**src/rtl/countdown_ctrl.sv**
```systemverilog
// rtl/countdown_ctrl.sv - two-digit BCD countdown sequencer with prescaled tick
module countdown_ctrl #(
    parameter int TICK_DIV = 50000000,
    parameter int DIV_W    = 26
) (
    input  logic       clock,
    input  logic       reset,
    input  logic       load,
    input  logic [3:0] load_h,
    input  logic [3:0] load_l,
    input  logic       start,
    input  logic       pause,
    output logic [3:0] TimeH,
    output logic [3:0] TimeL,
    output logic       running,
    output logic       done,
    output logic       alarm
);

    typedef enum logic [1:0] {
        IDLE  = 2'd0,
        RUN   = 2'd1,
        PAUSE = 2'd2,
        DONE  = 2'd3
    } state_t;

    localparam logic [DIV_W-1:0] PRESC_LAST = DIV_W'(TICK_DIV - 1);

    state_t           state, state_n;
    logic [DIV_W-1:0] presc, presc_n;
    logic [3:0]       reload_h, reload_l, reload_h_n, reload_l_n;
    logic [3:0]       time_h_n, time_l_n;
    logic             done_n;
    logic             tick;
    logic [3:0]       dec_h, dec_l;
    logic             dec_zero;

    // Tick fires in the RUN cycle where the prescaler sits at its last value.
    always_comb begin
        tick = (state == RUN) && (presc == PRESC_LAST);
        if (TimeL != 4'd0) begin
            dec_h = TimeH;
            dec_l = TimeL - 4'd1;
        end else begin
            dec_h = (TimeH != 4'd0) ? TimeH - 4'd1 : 4'd0;
            dec_l = 4'd9;
        end
        dec_zero = (dec_h == 4'd0) && (dec_l == 4'd0);
    end

    // Next-state and next-data: load beats start beats pause; ticks act in RUN.
    always_comb begin
        state_n    = state;
        presc_n    = presc;
        reload_h_n = reload_h;
        reload_l_n = reload_l;
        time_h_n   = TimeH;
        time_l_n   = TimeL;
        done_n     = 1'b0;

        if (load) begin
            time_h_n   = (load_h > 4'd9) ? 4'd9 : load_h;
            time_l_n   = (load_l > 4'd9) ? 4'd9 : load_l;
            reload_h_n = time_h_n;
            reload_l_n = time_l_n;
            presc_n    = '0;
            state_n    = IDLE;
        end else if (start && (state != RUN)) begin
            case (state)
                IDLE: begin
                    if ((TimeH != 4'd0) || (TimeL != 4'd0)) begin
                        state_n = RUN;
                        presc_n = '0;
                    end
                end
                PAUSE: state_n = RUN;
                DONE: begin
                    time_h_n = reload_h;
                    time_l_n = reload_l;
                    presc_n  = '0;
                    state_n  = ((reload_h == 4'd0) && (reload_l == 4'd0)) ? IDLE : RUN;
                end
                default: state_n = state;
            endcase
        end else begin
            case (state)
                RUN: begin
                    if (tick) begin
                        presc_n  = '0;
                        time_h_n = dec_h;
                        time_l_n = dec_l;
                        if (dec_zero) begin
                            state_n = DONE;
                            done_n  = 1'b1;
                        end else if (pause) begin
                            state_n = PAUSE;
                        end
                    end else if (pause) begin
                        state_n = PAUSE;
                    end else begin
                        presc_n = presc + DIV_W'(1);
                    end
                end
                PAUSE: begin
                    if (pause) begin
                        state_n = RUN;
                    end
                end
                default: state_n = state;
            endcase
        end
    end

    // State, counter and registered outputs; reset overrides everything.
    always_ff @(posedge clock) begin
        if (reset) begin
            state    <= IDLE;
            presc    <= '0;
            reload_h <= 4'd0;
            reload_l <= 4'd0;
            TimeH    <= 4'd0;
            TimeL    <= 4'd0;
            running  <= 1'b0;
            done     <= 1'b0;
            alarm    <= 1'b0;
        end else begin
            state    <= state_n;
            presc    <= presc_n;
            reload_h <= reload_h_n;
            reload_l <= reload_l_n;
            TimeH    <= time_h_n;
            TimeL    <= time_l_n;
            running  <= (state_n == RUN);
            done     <= done_n;
            alarm    <= (state_n == DONE);
        end
    end

endmodule

```
**config.mk**
```make
export PLATFORM = asap7
export DESIGN_NAME = countdown_ctrl
export DESIGN_NICKNAME = d
export VERILOG_FILES = /design/src/rtl/countdown_ctrl.sv
export SDC_FILE = /design/constraint.sdc
export NUM_CORES = 1
export LEC_CHECK = 0
export BUFFER_PORTS_ARGS = -buffer_cell BUFx2_ASAP7_75t_R
export CAP_MARGIN = 20
export CORE_MARGIN = 2.5
export CORE_UTILIZATION = 60
export CORNER = TC
export DETAILED_ROUTE_END_ITERATION = 10
export PLACE_DENSITY = 0.84
export SETUP_SLACK_MARGIN = 30.0
export SYNTH_ARGS = -nofsm -noshare
export SYNTH_HDL_FRONTEND = slang
export SYNTH_SLANG_ARGS = --single-unit
```
**constraint.sdc**
```tcl
# times in ps, capacitances in fF
create_clock -name clock -period 380 [get_ports clock]
set_clock_uncertainty 10 [all_clocks]
set_input_delay 38 -clock clock [delete_from_list [all_inputs] [get_ports clock]]
set_output_delay 38 -clock clock [all_outputs]
set_load 0.5 [all_outputs]
```
==> results of run 1 <==
-- cells in the mapped netlist --
library cell / instances / share of area, %
OA211x2: 15 / 4.4
AO221x1: 2 / 0.74
OR4x1: 16 / 4.1
AOI211x1: 6 / 2.7
BUFx3: 3 / 0.66
AO21x1: 18 / 4.0
AND2x2: 14 / 3.1
OR3x1: 23 / 5.1
NAND2x1: 18 / 4.0
INVx1: 33 / 3.6
BUFx2: 12 / 2.2
AO22x2: 1 / 0.37
AND3x1: 19 / 4.2
AND4x1: 6 / 1.5
OR5x1: 7 / 2.1
DFFHQNx1: 47 / 35
OA21x2: 13 / 3.4
AND5x1: 1 / 0.29
OAI21x1: 20 / 5.9
XNOR2x2: 3 / 1.2
AO211x2: 2 / 1.2
OR2x2: 10 / 2.2
BUFx6f: 1 / 0.37
OA31x2: 2 / 1.1
AOI221x1: 1 / 0.52
NOR2x1: 11 / 2.4
AO21x2: 1 / 0.26
AOI21x1: 8 / 2.4
AO32x1: 5 / 1.5
-- power by group --
group          internal, mW  total [mW]  switching (mW)
registers             0.150       0.155         0.00427
clock network        0.0417      0.0914          0.0498
logic                0.0345      0.0713          0.0368
-- flip-flops by register name, indices dropped and copies added, names as in the netlist --
| register | flops |
|---|---|
| running | 1 |
| TimeH | 4 |
| reload_h | 4 |
| done | 1 |
| TimeL | 4 |
| reload_l | 4 |
| state | 2 |
| presc | 26 |
| alarm | 1 |
-- logic make-up after synthesis --
family	after synthesis	share of synthesized area, %
xor gates and xnor gates	3	1.22
and+or+nand+nor	125	29.0
DFF	47	34.6
buffers and inverters	49	6.89
AOI/OAI and AO/OA	94	28.3
-- worst max-delay path, cell delays in order, from the launching register on --
cell	delay [ps]
DFFHQNx1	61
OR5x1	56
OR5x1	58
OA31x2	37
BUFx6f	24
OA21x2	34
OR4x1	43
NAND2x1	12
-- routing by layer --
layer | routed length (µm) | vias up | GRT usage, %
M1 | - | 1250 | -
M2 | 331 | 1704 | 13.3
M3 | 394 | 200 | 10.7
M4 | 89 | 23 | 1.51
M5 | 30 | 0 | 1.95
M6 | 0 | 0 | 0
M7 | 0 | - | 0
-- per-stage QoR --
stage / cells / utilization [%] / instance area [µm²] / hold slack [ps]
after floorplan: 318 / - / 39.7 / 43.8
after global placement: 401 / 68.8 / 43.3 / 46.9
after detailed placement: 401 / 68.8 / 43.3 / 46.7
after CTS: 418 / 71.5 / 45.0 / 1.94
after global routing: 427 / 73.2 / 46.1 / 2.30
final: 427 / 73.2 / 46.1 / 4.83
-- how the worst max path moves through the flow --
stage	endpoint	slack, ps	depth (start not counted)
final	TimeL[3]$_SDFFE_PP0P_	31	7
after floorplan	presc[1]$_SDFFE_PP0P_	15	7
after global placement	presc[13]$_SDFFE_PP0P_	33	7
after CTS	presc[24]$_SDFFE_PP0P_	30	6
after global routing	TimeH[1]$_SDFFE_PP0P_	25	7
after detailed placement	presc[13]$_SDFFE_PP0P_	27	7
-- what timing repair did --
action,CTS,global route
gates cloned,0,0
gates resized for setup,0,9
setup buffers,8,8
hold buffers,1,1
pin swaps,1,9
endpoints found under the hold margin,3,1
endpoints found under the setup margin,12,13
-- layout make-up --
cell class              count  share of cell area, %
multi-input cells         222                   50.3
flip-flops and latches     47                   29.8
repair buffers             59                   11.0
well taps                  58                   3.67
inverters                  33                   3.13
clock buffers               6                   1.74
clock inverters             2                  0.316
==> results.ini, run 1 <==
[route]
drc_errors=0
drtIter0Drc=110
wirelength_um=845
drtAntennaViolNets=0
wl_per_cell_um=1.98
vias=3177
avgViaCountPerCell=7.44
drtPass1Iterations=3

[finish]
final_cell_mix=DFFHQNx1 (45), INVx1 (33), BUFx2 (30), BUFx3 (29), OR3x1 (23)
multi_input_area_um2=23.2
layout_commonest_cell=DFFHQNx1
area_delta_synth_final_pct=16.4
drive_gt1_share_pct=35.5
final-seq-area_um2=13.7
nets=381
nFillCells=313
diodes=0

[yosys]
ys_types=29
yosys_warnings=1
synth_area_um2=39.6
yosysSeqAreaShare_pct=34.6
syn_avg_cell_area_um2=0.125
synth_nets=331
ys_ff_latch=47
synthCells=318

[setup_path]
r2r_end=TimeL[3]$_SDFFE_PP0P_
rrSetupSlack_ps=31
reg2reg_depth=7
worstPathRequired_ps=416
reg2reg_from=presc[3]$_SDFFE_PP0P_
crit_type=reg2reg
cp-end-kind=register
start_kind=register
arrival_ps=385
path_max_fanout=6
crit_start=presc[3]$_SDFFE_PP0P_

[clocking]
cts_buffer_depth=2
cts_buffers=5
cts_tree=done
path_clk_slew_ps=45
htreeDepth=2
clock_latency_ps=59
cts.sinks=47
root_buffer=BUFx2

[floorplan]
core_um2=63.0
rows=29
die_h_um=13.1
initial_core_util_pct=62.9
die_x_um=13.1
die_area_um2=172
io_pins=24

[placed_design]
port-buffer-count=23
dp_slack_ps=27.2
dp_hpwl_um=623
place.gp.congestion=0.579

[min_path]
min_to=reload_h[1]$_SDFFE_PP0P_
hold_depth=4
min_from=load_h[1]
hold_class=in2reg

[timing]
fmax_mhz=2860
setup-violations-final=0
rsz0062_at_grt=true
final-hold-violation-count=0
slew_headroom_pct=78.0
min_period_ps=349
maxSlewViolCount=0
setup_ws_ps=30.9
fin_crit_sh_pct=91.9
fin_tns_setup_ps=0
worstMarginPinSlew_ps=70.5

[power_and_ir_drop]
power.leakage_nw=40.7
p_per_area_nw_per_um2=6880
p_total_mw=0.317
ir_drop_mv=1.69

[global_route]
grt_max_degree=18
gr-total-overflow=0
grt_usage_pct=5.68
grt_pass1_vias=2868
grt_first_pass_wirelength_um=1330

[outcome]
status=completed

[job]
drv_cap=0

Power figures use the tool's default switching activity.
==> run 2, diff against run 1 <==
- CAP_MARGIN: 20 -> 15
- MAX_ROUTING_LAYER: not set -> M5
==> run 2 against run 1 <==
Power up 10%. Maximum frequency up 0.50%. Worst setup slack better by 1.7 ps. Largest cell class unchanged. Clock power up 39%. Highest routed layer unchanged. Via count down 0.63%. Utilization up 0.53 points. Routed wire length down 2.1%. Global-route usage up 1.5 points. Combinational power down 2.9%. Count of clock-buffer cells in the layout up 2. Die area unchanged.
==> results.ini, run 2 (same netlist as run 1, synthesis figures left out) <==
[outcome]
status=completed

[setup_path]
slowest_delay_ps=63
crit_start=presc[1]$_SDFFE_PP0P_
start_kind=register
rrSetupSlack_ps=33
worstPathRequired_ps=431
cp_slowest_cell=DFFHQNx1
reg2reg_from=presc[1]$_SDFFE_PP0P_
path_max_fanout=6
cp-end-kind=register
r2r_end=TimeH[1]$_SDFFE_PP0P_
arrival_ps=398
crit_type=reg2reg
crit_path_cell_trace=OR5x1 > OR5x1 > OA31x2 > BUFx6f > OA21x2 > AO221x1 > OA211x2
reg2reg_depth=7
crit_top_cell=OR5x1

[timing]
final-hold-violation-count=0
maxSlewViolCount=0
rsz0062_at_grt=true
fin_tns_setup_ps=0
slew_headroom_pct=77.2
min_period_ps=347
fin_crit_sh_pct=91.4
setup-violations-final=0
fmax_mhz=2880
worstMarginPinSlew_ps=73.0
setup_ws_ps=32.7

[clocking]
cts.sinks=47
cts_tree=done
root_buffer=BUFx2
htreeDepth=2
cts_buffer_depth=2
cts_buffers=5
path_clk_slew_ps=44
clock_latency_ps=58

[global_route]
gr-total-overflow=0
grt_usage_pct=7.15
grt_max_degree=18
grt_pass1_vias=2757
grt_first_pass_wirelength_um=1300

[finish]
layout_commonest_cell=DFFHQNx1
top_register=presc
nets=380
nFillCells=336
largest_reg_flops=26
area_delta_synth_final_pct=17.2
final_cell_mix=DFFHQNx1 (46), INVx1 (33), BUFx3 (30), BUFx2 (29), OR3x1 (23)
layout.cells.non_filler=426
diodes=0
drive_gt1_share_pct=34.8

[floorplan]
die_area_um2=172
rows=29
die_h_um=13.1
core_um2=63.0
die_x_um=13.1
initial_core_util_pct=62.9
io_pins=24

[route]
drc_errors=0
avgViaCountPerCell=7.41
wirelength_um=827
drtPass1Iterations=4
vias=3157
drtAntennaViolNets=0
wl_per_cell_um=1.94
drtIter0Drc=121

[power_and_ir_drop]
ir_drop_mv=2.73
p_per_area_nw_per_um2=7550
power.leakage_nw=41.7
p_total_mw=0.351

[placed_design]
dp_hpwl_um=614
dp_slack_ps=27.7
place.gp.congestion=0.627
dp.cells=401
port-buffer-count=23

[job]
drv_cap=0

[min_path]
min_from=load_l[2]
min_to=reload_l[2]$_SDFFE_PP0P_
hold_class=in2reg
hold_depth=4

## run 2: layout make-up
type / count / area (µm²) / share of cell area [%]
clock buffer: 8 / 1.44 / 3.11
inverter: 33 / 1.44 / 3.11
multi-input combinational: 222 / 23.2 / 49.9
sequential: 47 / 13.7 / 29.6
tap: 58 / 1.69 / 3.64
timing repair buffer: 58 / 4.96 / 10.7
## run 2: worst max path at each step
stage | endpoint | depth (start not counted)
floorplan | presc[1]$_SDFFE_PP0P_ | 7
global placement | presc[13]$_SDFFE_PP0P_ | 7
detailed placement | presc[8]$_SDFFE_PP0P_ | 7
global route | presc[9]$_SDFFE_PP0P_ | 7
finish | TimeH[1]$_SDFFE_PP0P_ | 7
CTS | presc[8]$_SDFFE_PP0P_ | 7
## run 2: timing repair
action	CTS	global route
hold endpoints to repair	2	0
setup endpoints to repair	12	11
hold buffers	1	0
pin swaps	1	8
resized for setup	0	5
setup buffers	7	9
## run 2: where the power goes
group | internal (mW) | switching [mW]
clock | 0.0765 | 0.0503
combinational | 0.0330 | 0.0362
sequential | 0.150 | 0.00432
## run 2: worst max-delay path, delay by kind of cell (launching register included)
kind	cells	cell delay, ps
DFF	1	63
buffers and inverters	1	24
and+or+nand+nor	2	114
AOI/OAI and AO/OA	4	138
## run 2: metal layers
layer | wire length, µm | global-route usage [%]
M5 | 24 | 1.44
M6 | 0 | -
M7 | 0 | -
M4 | 101 | 1.94
M2 | 320 | 13.1
M3 | 381 | 10.2
## run 2: metrics by stage
stage	hold WS (ps)	util, %	area (µm²)
2_1_floorplan	43.8	-	39.7
6_report	4.07	73.7	46.4
3_3_place_gp	46.9	68.8	43.3
5_1_grt	1.75	73.7	46.4
4_1_cts	2.92	72.1	45.4
3_5_place_dp	47.4	68.8	43.3
==> run 3, diff against run 2 <==
- CORE_ASPECT_RATIO: not set -> 0.9
==> run 3 against run 2 <==
Count of clock-buffer cells in the layout is the same. Routed wire length grew 4.0%. Design area shrank 0.91%. Maximum frequency shrank 0.77%. Sequential share of layout area grew 0.27 points. Flip-flop and latch count is the same. Worst setup slack lost 2.7 ps. Largest cell class unchanged. Largest power group unchanged.
==> results.ini, run 3 (same netlist as run 1, synthesis figures left out) <==
[clocking]
clock_latency_ps=58
cts_buffer_depth=2
cts_buffers=5
root_buffer=BUFx2
path_clk_slew_ps=44
htreeDepth=2
cts.sinks=47
cts_tree=done

[placed_design]
place.gp.congestion=0.626
port-buffer-count=23
dp_slack_ps=-5.65
dpl_cell_area_um2=42.9
dp_hpwl_um=616
dp.cells=394

[setup_path]
arrival_ps=383
crit_path_cell_trace=OR4x1 > OR5x1 > OA31x2 > AO21x2 > BUFx6f > OR3x1 > AOI21x1
cp_slowest_cell=DFFHQNx1
worstPathRequired_ps=413
cp-end-kind=register
slowest_delay_ps=73
start_kind=register
path_max_fanout=8
crit_type=reg2reg

[timing]
setup-violations-final=0
fin_tns_setup_ps=0
maxSlewViolCount=0
setup_ws_ps=30.0
fin_crit_sh_pct=92.1
fmax_mhz=2860
whs_ps=3.44
final-hold-violation-count=0
min_period_ps=350
worstMarginPinSlew_ps=99.3
slew_headroom_pct=69.0
rsz0062_at_grt=true

[route]
drtIter0Drc=141
wirelength_um=860
drtAntennaViolNets=0
drtPass1Iterations=2
wl_per_cell_um=2.02
vias=3230
drc_errors=0
avgViaCountPerCell=7.60

[finish]
final_util_pct=74.4
nets=383
final_area_um2=46.0
layout.cells.non_filler=425
drive_gt1_share_pct=35.8
area_delta_synth_final_pct=16.2
multi_input_area_um2=23.4
nFillCells=335
largest_reg_flops=26
final_cell_mix=DFFHQNx1 (46), INVx1 (33), BUFx3 (31), BUFx2 (30), OR3x1 (23)
layout_commonest_cell=DFFHQNx1
diodes=0
top_register=presc
final-seq-area_um2=13.7

[power_and_ir_drop]
p_total_mw=0.297
power.leakage_nw=40.7
ir_drop_mv=1.84
p_per_area_nw_per_um2=6460

[global_route]
grt_first_pass_wirelength_um=1340
grt_pass1_vias=2823
grt_usage_pct=7.52
grt_max_degree=18
gr-total-overflow=0

[floorplan]
die_h_um=12.7
initial_core_util_pct=64.1
rows=27
io_pins=24
core_um2=61.8
die_x_um=13.6
die_area_um2=172

[min_path]
hold_class=in2reg

[outcome]
status=completed

[job]
drv_cap=0

run 3: what timing repair did:
action,in CTS,in global routing
resized for setup,2,4
pin swaps,7,13
setup buffers,8,13
cloned,1,0
hold endpoints to repair,1,0
hold buffers,1,0
endpoints found under the setup margin,30,31
run 3: report_power, final:
part	internal, mW	switching, mW	total, mW	leakage, nW
Clock	0.0255	0.0468	0.0723	0.682
Combinational	0.0335	0.0359	0.0695	29.6
Sequential	0.150	0.00529	0.156	10.4
run 3: final timing paths:
| path | start | depth (start not counted) | endpoint | slack, ps |
|---|---|---|---|---|
| setup / recovery | presc[13]$_SDFFE_PP0P_ | 7 | presc[6]$_SDFFE_PP0P_ | 30 |
| hold / removal | load_l[2] | 4 | reload_l[2]$_SDFFE_PP0P_ | 3 |
| setup reg to reg | presc[13]$_SDFFE_PP0P_ | 7 | presc[6]$_SDFFE_PP0P_ | 30 |
| hold reg to reg | presc[18]$_SDFFE_PP0P_ | 1 | presc[18]$_SDFFE_PP0P_ | 50 |
run 3: cell type report:
cell class              instances  share of cell area [%]
multi-input cells             223                    50.9
flip-flops and latches         47                    29.8
clock buffers                   8                    1.46
well taps                      54                    3.42
inverters                      33                    3.14
repair buffers                 60                    11.2
run 3: worst max-delay path: cells and delay by family (launching register included):
kind,cells,cell delay (ps)
DFF,1,73
and+or+nand+nor,3,136
AOI/OAI and AO/OA,3,91
buffers and inverters,1,24
run 3: metal layers:
| metal | up-vias | track usage [%] | wire length (µm) |
|---|---|---|---|
| M3 | 225 | 10.7 | 407 |
| M2 | 1726 | 14.1 | 315 |
| M7 | - | - | 0 |
| M5 | 0 | 1.30 | 21 |
| M6 | 0 | - | 0 |
| M1 | 1257 | - | - |
| M4 | 22 | 1.97 | 116 |
